File: config.mk
export PLATFORM = asap7
export DESIGN_NAME = regfile_wb_arbiter_flat
export DESIGN_NICKNAME = d
export VERILOG_FILES = /design/src/rtl/regfile_wb_arbiter_if.sv /design/src/rtl/regfile_wb_arbiter.sv /design/src/flat_wrapper.sv
export SDC_FILE = /design/constraint.sdc
export NUM_CORES = 1
export LEC_CHECK = 0
export BUFFER_PORTS_ARGS = -buffer_cell BUFx2_ASAP7_75t_R
export CAP_MARGIN = 0
export CORE_MARGIN = 1.5
export CORE_UTILIZATION = 46
export CORNER = BC
export CTS_CLUSTER_SIZE = 30
export DETAILED_ROUTE_END_ITERATION = 7
export PLACE_DENSITY = 0.86
export SLEW_MARGIN = 0
export SYNTH_ARGS = -nofsm -noshare
export SYNTH_HDL_FRONTEND = slang
export SYNTH_SLANG_ARGS = --single-unit
File: constraint.sdc
# times in ps, capacitances in fF
create_clock -name clk -period 190 [get_ports clk]
set_input_delay 0 -clock clk [delete_from_list [all_inputs] [get_ports clk]]
set_output_delay 0 -clock clk [all_outputs]
set_load 1 [all_outputs]
File: src/rtl/regfile_wb_arbiter_if.sv
// Write-back request bus shared by the two result sources (A: execute, B: load/multi-cycle).
// Requester asserts valid with stable reg/data; a transfer happens on a cycle where valid && ready.
interface regfile_wb_arbiter_if #(
    parameter int ADDRSIZE = 5,
    parameter int WORDSIZE = 32
);
    logic                aValid;
    logic [ADDRSIZE-1:0] aReg;
    logic [WORDSIZE-1:0] aData;
    logic                aReady;
    logic                bValid;
    logic [ADDRSIZE-1:0] bReg;
    logic [WORDSIZE-1:0] bData;
    logic                bReady;

    modport master (
        output aValid, aReg, aData, bValid, bReg, bData,
        input  aReady, bReady
    );

    modport slave (
        input  aValid, aReg, aData, bValid, bReg, bData,
        output aReady, bReady
    );
endinterface

File: src/rtl/regfile_wb_arbiter.sv
// Round-robin arbiter for the register file write port: one-entry registered output stage,
// x0 write suppression, read-after-write hazard flags and a saturating contention counter.
module regfile_wb_arbiter #(
    parameter int ADDRSIZE = 5,
    parameter int WORDSIZE = 32,
    parameter int CNTSIZE  = 16
) (
    input  logic                clk,
    input  logic                reset,
    regfile_wb_arbiter_if.slave wb,
    input  logic [ADDRSIZE-1:0] readReg1,
    input  logic [ADDRSIZE-1:0] readReg2,
    output logic                regWrite,
    output logic [ADDRSIZE-1:0] writeReg,
    output logic [WORDSIZE-1:0] writeData,
    output logic                hazard1,
    output logic                hazard2,
    output logic [CNTSIZE-1:0]  conflictCount,
    output logic                grantState
);

    typedef enum logic {GRANT_A = 1'b0, GRANT_B = 1'b1} grant_t;

    grant_t              lastGrant;
    grant_t              lastGrantNext;
    logic                aGrant;
    logic                bGrant;
    logic                xfer;
    logic [ADDRSIZE-1:0] xferReg;
    logic [WORDSIZE-1:0] xferData;

    assign wb.aReady  = aGrant;
    assign wb.bReady  = bGrant;
    assign grantState = lastGrant;

    // On a tie the requester that did not win last time is granted.
    always_comb begin
        aGrant        = 1'b0;
        bGrant        = 1'b0;
        lastGrantNext = lastGrant;
        xferReg       = wb.aReg;
        xferData      = wb.aData;
        if (!reset) begin
            if (wb.aValid && (!wb.bValid || lastGrant == GRANT_B)) begin
                aGrant        = 1'b1;
                lastGrantNext = GRANT_A;
            end else if (wb.bValid) begin
                bGrant        = 1'b1;
                lastGrantNext = GRANT_B;
                xferReg       = wb.bReg;
                xferData      = wb.bData;
            end
        end
    end

    assign xfer = aGrant || bGrant;

    always_ff @(posedge clk) begin
        if (reset) begin
            lastGrant     <= GRANT_B;
            regWrite      <= 1'b0;
            writeReg      <= '0;
            writeData     <= '0;
            conflictCount <= '0;
        end else begin
            lastGrant <= lastGrantNext;
            // x0 transfers are accepted but never reach the register file.
            regWrite  <= xfer && (xferReg != '0);
            if (xfer && (xferReg != '0)) begin
                writeReg  <= xferReg;
                writeData <= xferData;
            end
            if (wb.aValid && wb.bValid && (conflictCount != {CNTSIZE{1'b1}}))
                conflictCount <= conflictCount + 1'b1;
        end
    end

    always_comb begin
        hazard1 = 1'b0;
        hazard2 = 1'b0;
        if (!reset && readReg1 != '0)
            hazard1 = (regWrite && writeReg == readReg1) ||
                      (wb.aValid && wb.aReg == readReg1) ||
                      (wb.bValid && wb.bReg == readReg1);
        if (!reset && readReg2 != '0)
            hazard2 = (regWrite && writeReg == readReg2) ||
                      (wb.aValid && wb.aReg == readReg2) ||
                      (wb.bValid && wb.bReg == readReg2);
    end

endmodule

File: src/flat_wrapper.sv
// flat-port wrapper written by rule: the top's interface ports become plain ports
module regfile_wb_arbiter_flat 
#(
    parameter int ADDRSIZE = 5,
    parameter int WORDSIZE = 32,
    parameter int CNTSIZE  = 16
)
  (clk, reset, readReg1, readReg2, regWrite, writeReg, writeData, hazard1, hazard2, conflictCount, grantState, wb_aValid, wb_aReg, wb_aData, wb_bValid, wb_bReg, wb_bData, wb_aReady, wb_bReady);
  regfile_wb_arbiter_if #(.ADDRSIZE(ADDRSIZE), .WORDSIZE(WORDSIZE)) wb_i ();
  input  logic clk;
  input  logic reset;
  input  logic [ADDRSIZE-1:0] readReg1;
  input  logic [ADDRSIZE-1:0] readReg2;
  output logic regWrite;
  output logic [ADDRSIZE-1:0] writeReg;
  output logic [WORDSIZE-1:0] writeData;
  output logic hazard1;
  output logic hazard2;
  output logic [CNTSIZE-1:0] conflictCount;
  output logic grantState;
  input wire logic [$bits(wb_i.aValid)-1:0] wb_aValid;
  input wire logic [$bits(wb_i.aReg)-1:0] wb_aReg;
  input wire logic [$bits(wb_i.aData)-1:0] wb_aData;
  input wire logic [$bits(wb_i.bValid)-1:0] wb_bValid;
  input wire logic [$bits(wb_i.bReg)-1:0] wb_bReg;
  input wire logic [$bits(wb_i.bData)-1:0] wb_bData;
  output wire logic [$bits(wb_i.aReady)-1:0] wb_aReady;
  output wire logic [$bits(wb_i.bReady)-1:0] wb_bReady;
  assign wb_i.aValid = wb_aValid;
  assign wb_i.aReg = wb_aReg;
  assign wb_i.aData = wb_aData;
  assign wb_i.bValid = wb_bValid;
  assign wb_i.bReg = wb_bReg;
  assign wb_i.bData = wb_bData;
  assign wb_aReady = wb_i.aReady;
  assign wb_bReady = wb_i.bReady;
  regfile_wb_arbiter #(.ADDRSIZE(ADDRSIZE), .WORDSIZE(WORDSIZE), .CNTSIZE(CNTSIZE)) u_core (.clk(clk), .reset(reset), .wb(wb_i), .readReg1(readReg1), .readReg2(readReg2), .regWrite(regWrite), .writeReg(writeReg), .writeData(writeData), .hazard1(hazard1), .hazard2(hazard2), .conflictCount(conflictCount), .grantState(grantState));
endmodule
* After elaboration in Yosys (flattened, before gate mapping)
Cells that the tools add are included.
** Storage, ports and cells
- Input bits :: 88
- Output and inout bits :: 59
- Word-level logic and storage cells :: 51
- Bits in registers :: 55
** Cells by class
- Add/sub/neg operators :: 1
- Reductions and logical operators :: 24
- Equal/unequal tests :: 7
- Multiplexer cells :: 14
** Operators with widths (number)
- $mux 32 :: 2
- $eq 5x5->1 :: 6
- $add 16x1->16 const B :: 1
- $ne 16x16->1 const B :: 1
- $mux 5 :: 3
- $reduce_bool 5->1 :: 3
- $logic_and 1x1->1 :: 12
- $mux 1 :: 9
- $logic_or 1x1->1 :: 6
- $logic_not 1->1 :: 2
- $reduce_bool 2->1 :: 1

* Logic depth before layout (Yosys ltp)
Gate-level depths: netlist of run 1.
- Depth in word-level cells :: 7
- Mapped depth :: 11

* Worst setup path before layout of run 1
OpenSTA, ideal clock, no wires.
- Kind :: register -> register
- Start point :: register u_core.lastGrant, in the netlist u_core.grantState
- End point :: register u_core.writeData[0]
- Stages on the path, launching flop included :: 10
- Data arrival time :: 212.5 ps
- Slack :: -32.6 ps
- Period minus slack after synthesis :: 222.6 ps
- Required time :: 179.9 ps
- Path through :: DFFHQNx1 > INVx2 > AO21x1 > BUFx2 > OR5x1 > OA21x2 > OAI21x1 > INVx4 > BUFx12f > OA211x2
** Between the ends
- Longest elaborated chain between the ends :: 6
** Ends and longest elaborated chain
- start, declared :: RTL line regfile_wb_arbiter.sv:24 : grant_t lastGrant;
- start signal, assigned :: RTL line regfile_wb_arbiter.sv:66 : lastGrant <= lastGrantNext;
- $logic_or 1x1->1 * :: RTL line regfile_wb_arbiter.sv:44 : if (wb.aValid && (!wb.bValid || lastGrant == GRANT_B)) begin
- $logic_and 1x1->1 * :: RTL line regfile_wb_arbiter.sv:44
- $mux 5 or $mux 1 (tied branches) :: RTL line regfile_wb_arbiter.sv:44
- $mux 5 or $mux 1 (tied branches) :: RTL line regfile_wb_arbiter.sv:43 : if (!reset) begin
- $reduce_bool 5->1 or $logic_or 1x1->1 (tied branches) :: RTL line regfile_wb_arbiter.sv:69, regfile_wb_arbiter.sv:56
- $logic_and 1x1->1 :: RTL line regfile_wb_arbiter.sv:69 : if (xfer && (xferReg != '0)) begin
- end signal, assigned :: RTL line regfile_wb_arbiter.sv:71 : writeData <= xferData;
- end, declared :: RTL line regfile_wb_arbiter.sv:15 : output logic [WORDSIZE-1:0] writeData,
Mark *: on every way between the ends. The rest lies on a longest branch, timed or not.
A chain may end at the register's enable or synchronous reset.

* Final worst setup path of run 1
- Start point :: register u_core.writeReg[4]
- End point :: output port hazard2
** Between the ends
- Longest elaborated chain between the ends :: 5
** Ends and longest elaborated chain
- start, declared :: RTL line regfile_wb_arbiter.sv:14 : output logic [ADDRSIZE-1:0] writeReg,
- start signal, assigned :: RTL line regfile_wb_arbiter.sv:70 : writeReg <= xferReg;
- $eq 5x5->1 :: RTL line regfile_wb_arbiter.sv:86 : hazard2 = (regWrite && writeReg == readReg2) ||
- $logic_and 1x1->1 :: RTL line regfile_wb_arbiter.sv:86
- $logic_or 1x1->1 :: RTL line regfile_wb_arbiter.sv:86
- $logic_or 1x1->1 :: RTL line regfile_wb_arbiter.sv:87 : (wb.aValid && wb.aReg == readReg2) ||
- $mux 1 :: RTL line regfile_wb_arbiter.sv:85 : if (!reset && readReg2 != '0)
- end, declared :: RTL line flat_wrapper.sv:18 : output logic hazard2;
No other way between the ends.

==> results.py, run 1 <==
metrics = {
    "sta": {
        "slew_headroom_pct": 80.4,
        "rsz0062_at_grt": "yes",
        "worstMarginPinSlew_ps": 62.7,
        "fmax_mhz": 4830,
        "period_share_pct": 109,
        "hold_viol": 0,
        "fin_crit_ps": 207,
        "clock_skew_ps": 5.08,
        "timing.final.setup_violations": 38,
        "finalMaxSlewViolations": 0,
        "final.setup.worst_slack_ps": -17.1,
    },
    "place": {
        "place_inst": 652,
        "gp_congestion": 0.506,
        "hpwlAfterDp_um": 1090,
        "place_area_um2": 64.6,
        "portBuffers": 146,
    },
    "clocking": {
        "clockBufferDepth": 2,
        "cts_num_sinks": 55,
        "clk_latency_ps": 45,
        "clk_pin_slew_ps": 38,
        "cts_tree": "built",
        "cts-root-buf": "BUFx2",
        "cts_buffers": 5,
        "htreeDepth": 2,
    },
    "finish": {
        "fin_nets": 787,
        "final_cells": 776,
        "utilization_pct": 69.7,
        "drive_gt1_share_pct": 59.0,
        "synthToLayoutAreaGrowth_pct": 48.2,
        "design_area_um2": 74.5,
        "num_antenna_cells": 0,
    },
    "detailed_routing": {
        "m3_length_um": 735,
        "drt-initial-drc-count": 144,
        "routed-via-count": 5121,
        "wl_m2_um": 484,
        "drt_pass1_iterations": 4,
        "wl_m4_um": 156,
        "vias_per_cell": 6.60,
        "drc": 0,
        "routed_wl_um": 1510,
        "wl_per_cell_um": 1.95,
        "antenna_left": 0,
    },
    "global_route": {
        "grt_first_pass_wirelength_um": 2320,
        "grt_usage_pct": 9.82,
        "grt_max_degree": 32,
        "overflow": 0,
        "grt_pass1_vias": 5001,
    },
    "status": {
        "violations": "negative setup slack",
        "status": "complete, but fails checks",
    },
    "worst_setup_path": {
        "cp.arrival_ps": 207,
        "cp.required_ps": 190,
        "critPathMaxFanout": 3,
        "end_kind": "primary output",
        "worstRegToRegCells": 9,
        "crit_type": "reg -> out",
        "cp-start-kind": "register",
    },
    "power_and_ir_drop": {
        "power_leakage_nw": 49.6,
        "total_power_mw": 1.12,
        "pwr-share-seq_pct": 42.9,
        "p_sw_mw": 0.314,
        "p_comb_share_pct": 33.7,
        "internal-power_mw": 0.803,
        "power_density_nw_per_um2": 15000,
        "p_clk_share_pct": 23.3,
        "switching_share_pct": 28.1,
        "ir_worst_vdd_v": 0.00704,
    },
    "logic_synthesis": {
        "syn_avg_cell_area_um2": 0.121,
        "synth-seq-cells": 55,
        "post-synth-top-area-fraction_pct": 31.9,
        "synth_area_um2": 50.3,
        "yosysTopAreaCell": "DFFHQNx1",
        "synthTopCellsByCount": "56 x INVx1, 55 x DFFHQNx1, 50 x AND3x1",
        "synth_most_common_cell": "INVx1",
        "ys.flop_type": "DFFHQNx1",
        "synth-async-reset-ratio_pct": 0,
        "synth_top_cells_by_area": "DFFHQNx1 32%, AO221x1 9.0%, AND3x1 8.7%, AO21x1 7.5%, XNOR2x2 6.7%",
        "yosys_warnings": 1,
        "synth_nets": 502,
        "syn_inst": 414,
        "yosysSeqAreaShare_pct": 31.9,
        "synth_cell_types": 31,
    },
    "floorplanning": {
        "row_count": 38,
        "ios": 147,
        "core_region_area_um2": 107,
        "fp.dieArea_um2": 181,
        "die_y_um": 13.5,
        "die_x_um": 13.5,
        "initial_core_util_pct": 47.0,
    },
    "hold_path": {
        "hold_path_class": "in -> reg",
        "min_path_cells": 5,
    },
    "job": {
        "max-cap-violations": 0,
    },
}
==> layer usage <==
metal	track usage, %	part of all wire (%)
M5	5.21	9.1
M4	2.35	10
M2	19.4	32
M3	20.8	49
M6	0	0
M7	0	0
==> final cells by class <==
| type | instances | area (um2) |
|---|---|---|
| Timing Repair inverter | 2 | 0.160 |
| Sequential cell | 55 | 16.1 |
| Inverter | 62 | 2.92 |
| Clock buffer | 7 | 0.831 |
| Clock inverter | 1 | 0.117 |
| Multi-Input combinational cell | 274 | 29.3 |
| Tap cell | 76 | 2.22 |
| Fill cell | 534 | 32.4 |
| Timing Repair Buffer | 299 | 22.8 |
==> critical path: stages (launching register included) <==
cell and delay (ps):
DFFHQNx1 51, XOR2x2 28, AND4x1 22, AND3x1 18
OR3x1 12, AND3x1 18, BUFx3 13
==> cell families after synthesis <==
kind of cell	after synthesis	share of synthesized area (%)
compound gates	98	22.3
xor+xnor	31	9.89
buf+inv	85	9.89
flops	55	31.9
simple gates	145	26.0
==> layout by cell type (no fill, tap or decap), drive strengths merged, types with 8 or more instances in the layout <==
cell	Yosys	layout
BUF	23	306
XOR2	10	10
INV	62	65
OR3	15	15
AND2	39	39
AND3	50	50
AO21	43	43
NAND2	17	17
AO221	31	31
OAI21	8	8
DFFHQN	55	55
XNOR2	21	21
==> flip-flops by register name, summed over array words and instances (netlist names) <==
| register | flops |
|---|---|
| u_core.grantState | 1 |
| u_core.writeReg | 5 |
| u_core.regWrite | 1 |
| u_core.writeData | 32 |
| u_core.conflictCount | 16 |
==> repair_timing <==
action	in CTS	in global routing
endpoints found under the setup margin	36	42
setup buffers	6	5
gates resized for setup	12	3
gates cloned	2	0
hold endpoints to repair	39	0
pin swaps	15	17
hold buffers	103	0
==> worst paths after layout <==
check                                  startpoint  slack, ps                               to
hold / removal                         wb_bReg[0]          2  u_core.writeReg[0]$_SDFFE_PP0P_
hold reg to reg   u_core.writeReg[2]$_SDFFE_PP0P_         52  u_core.writeReg[2]$_SDFFE_PP0P_
setup / recovery  u_core.writeReg[4]$_SDFFE_PP0P_        -17                          hazard2
setup reg to reg   u_core.grantState$_SDFFE_PP1P_        -17  u_core.writeReg[4]$_SDFFE_PP0P_
==> metrics by stage <==
step | hold slack [ps] | setup slack (ps) | TNS, ps
2_1_floorplan | 12.7 | -24.5 | -715
3_3_place_gp | 25.0 | -11.5 | -335
3_5_place_dp | 26.1 | -17.6 | -494
4_1_cts | 1.55 | -17.2 | -362
5_1_grt | 2.01 | -22.9 | -645
6_report | 2.40 | -17.1 | -434
==> power by group through the flow <==
stage	sequential, mW	combinational [mW]	clock [mW]
finish	0.480	0.377	0.261
global route	0.481	0.393	0.274
CTS	0.480	0.373	0.261
detailed placement	0.496	0.304	0
global placement	0.496	0.299	0
floorplan	0.496	0.198	0
No activity file was read; power rests on OpenSTA's default activity.
==> run 2: changes to the inputs <==
--- a/config.mk
+++ b/config.mk
@@ -5,13 +5,13 @@
 export SDC_FILE = /design/constraint.sdc
 export NUM_CORES = 1
 export LEC_CHECK = 0
-export BUFFER_PORTS_ARGS = -buffer_cell BUFx2_ASAP7_75t_R
 export CAP_MARGIN = 0
 export CORE_MARGIN = 1.5
-export CORE_UTILIZATION = 46
+export CORE_UTILIZATION = 57
 export CORNER = BC
 export CTS_CLUSTER_SIZE = 30
 export DETAILED_ROUTE_END_ITERATION = 7
+export DONT_BUFFER_PORTS = 1
 export PLACE_DENSITY = 0.86
 export SLEW_MARGIN = 0
 export SYNTH_ARGS = -nofsm -noshare
==> run 2 against run 1 <==
Effect of this change: final cell count is 13% lower; clock skew is 0.81 ps lower; total power is 1.8% lower; first-iteration DRC count is 15% lower; global-route usage is 0.76 points higher; sequential share of layout area is 2.2 points higher; worst hold slack worse by 0.46 ps; routed wire length is 3.9% higher; the flow still finishes with violations (negative setup slack); critical path depth is 2 higher; utilization is 9.2 points higher; register-to-register slack hardly changed.
==> results.py, run 2 (synthesis gave the netlist of run 1 again) <==
metrics = {
    "status": {
        "status": "complete, but fails checks",
        "violations": "negative setup slack",
    },
    "global_route": {
        "grt_pass1_vias": 4312,
        "grt_usage_pct": 10.6,
        "overflow": 0,
        "grt_max_degree": 34,
        "grt_first_pass_wirelength_um": 2100,
    },
    "sta": {
        "fmax_mhz": 4820,
        "period_share_pct": 109,
        "fin_hold_ws_ps": 1.94,
        "rsz0062_at_grt": "yes",
        "slew_headroom_pct": 81.7,
        "worstMarginPinSlew_ps": 58.7,
        "setup_tns_ps": -535,
        "hold_viol": 0,
        "fin_crit_ps": 207,
        "clock_skew_ps": 4.27,
        "finalMaxSlewViolations": 0,
        "timing.final.setup_violations": 40,
        "final.setup.worst_slack_ps": -17.5,
    },
    "worst_setup_path": {
        "critPathMaxFanout": 16,
        "end_kind": "register",
        "crit_type": "reg -> reg",
        "cp.required_ps": 232,
        "cp.arrival_ps": 250,
        "cp-start-kind": "register",
    },
    "detailed_routing": {
        "routed_wl_um": 1570,
        "vias_per_cell": 7.20,
        "drc": 0,
        "routed-via-count": 4888,
        "drt_pass1_iterations": 4,
        "antenna_left": 0,
        "wl_per_cell_um": 2.32,
        "drt-initial-drc-count": 123,
    },
    "power_and_ir_drop": {
        "power_density_nw_per_um2": 16200,
        "power_leakage_nw": 45.1,
        "ir_worst_vdd_v": 0.00683,
        "total_power_mw": 1.10,
    },
    "clocking": {
        "cts-root-buf": "BUFx2",
        "cts_buffers": 5,
        "htreeDepth": 2,
        "cts_tree": "built",
        "clk_pin_slew_ps": 37,
        "clockBufferDepth": 2,
        "clk_latency_ps": 43,
        "cts_num_sinks": 55,
    },
    "finish": {
        "seqCellArea_um2": 16.1,
        "drive_gt1_share_pct": 53.2,
        "mostFrequentLayoutCells": "173 x BUFx2, 56 x INVx1, 52 x DFFHQNx1",
        "synthToLayoutAreaGrowth_pct": 34.6,
        "largest_reg_flops": 32,
        "fin_nets": 698,
        "reg_top3": "u_core.writeData: 32 flops, u_core.conflictCount: 16 flops, u_core.writeReg: 5 flops",
        "design_area_um2": 67.7,
        "multi_input_area_um2": 29.3,
        "num_antenna_cells": 0,
        "regMostFlops": "u_core.writeData",
        "nFillCells": 372,
        "final_common_cell": "BUFx2",
    },
    "place": {
        "preCtsSetupSlack_ps": -16.8,
        "portBuffers": 0,
        "hpwlAfterDp_um": 955,
        "gp_congestion": 0.559,
        "place_area_um2": 53.4,
    },
    "floorplanning": {
        "die_x_um": 12.4,
        "fp.dieArea_um2": 154,
        "ios": 147,
        "core_region_area_um2": 85.8,
        "row_count": 34,
        "die_y_um": 12.4,
        "initial_core_util_pct": 58.6,
    },
    "job": {
        "max-cap-violations": 0,
    },
    "hold_path": {
        "hold_path_class": "in -> reg",
    },
}
-- run 2: changes by cell type in the layout (fill, tap and decap cells not counted) --
cell | before | now
INVx6 | 2 | 0
DFFHQNx1 | 53 | 52
BUFx3 | 47 | 41
BUFx6f | 5 | 3
BUFx12 | 2 | 1
DFFHQNx2 | 2 | 3
BUFx24 | 0 | 1
BUFx2 | 252 | 173
-- run 2: path summary, 6_finish.rpt --
kind | startpoint | end | slack (ps) | cells after the start
max | u_core.grantState$_SDFFE_PP1P_ | u_core.writeData[25]$_SDFFE_PP0P_ | -17 | 8
min | reset | u_core.grantState$_SDFFE_PP1P_ | 2 | 5
max reg2reg | u_core.grantState$_SDFFE_PP1P_ | u_core.writeData[25]$_SDFFE_PP0P_ | -17 | 8
min reg2reg | u_core.writeData[24]$_SDFFE_PP0P_ | u_core.writeData[24]$_SDFFE_PP0P_ | 55 | 2
-- run 2: power breakdown --
part	switching, mW	internal, mW	total [mW]
Sequential	0.0118	0.469	0.481
Combinational	0.136	0.187	0.323
Clock	0.144	0.150	0.294
-- run 2: what timing repair did --
action | 4_1_cts | 5_1_grt
setup buffers | 4 | 5
gates cloned | 0 | 1
pin swaps | 16 | 24
endpoints found under the setup margin | 38 | 43
hold buffers | 102 | 65
gates resized for setup | 4 | 5
endpoints found under the hold margin | 53 | 39
-- run 2: through the flow --
stage,instances,utilization (%)
after global routing,679,78.9
after CTS,608,72.7
after global placement,494,62.2
after detailed placement,494,62.2
after floorplan,414,-
final,679,78.9
-- run 2: per-layer routing --
| metal | up-vias | global-route usage [%] | wire (um) |
|---|---|---|---|
| M1 | 1814 | - | - |
| M7 | - | 0 | 0 |
| M6 | 0 | 0 | 1 |
| M2 | 2458 | 20.1 | 433 |
| M4 | 132 | 4.77 | 221 |
| M3 | 482 | 22.7 | 785 |
| M5 | 2 | 3.96 | 131 |
-- run 2: area by class of cell --
class,instances,area share (%)
repair buffers,211,23.9
clock buffers,8,1.64
flip-flops and latches,55,23.8
repair inverters,1,0.108
well taps,68,2.93
inverters,62,4.27
multi-input cells,274,43.4
-- run 2: worst max-delay path, cell delays in order, from the launching register on --
cell and delay (ps):
DFFHQNx1 49, OA21x2 24, NAND2x2 13, INVx5 5
OR3x2 28, AND2x4 16, OAI21x1 20, INVx3 22
AO221x1 26
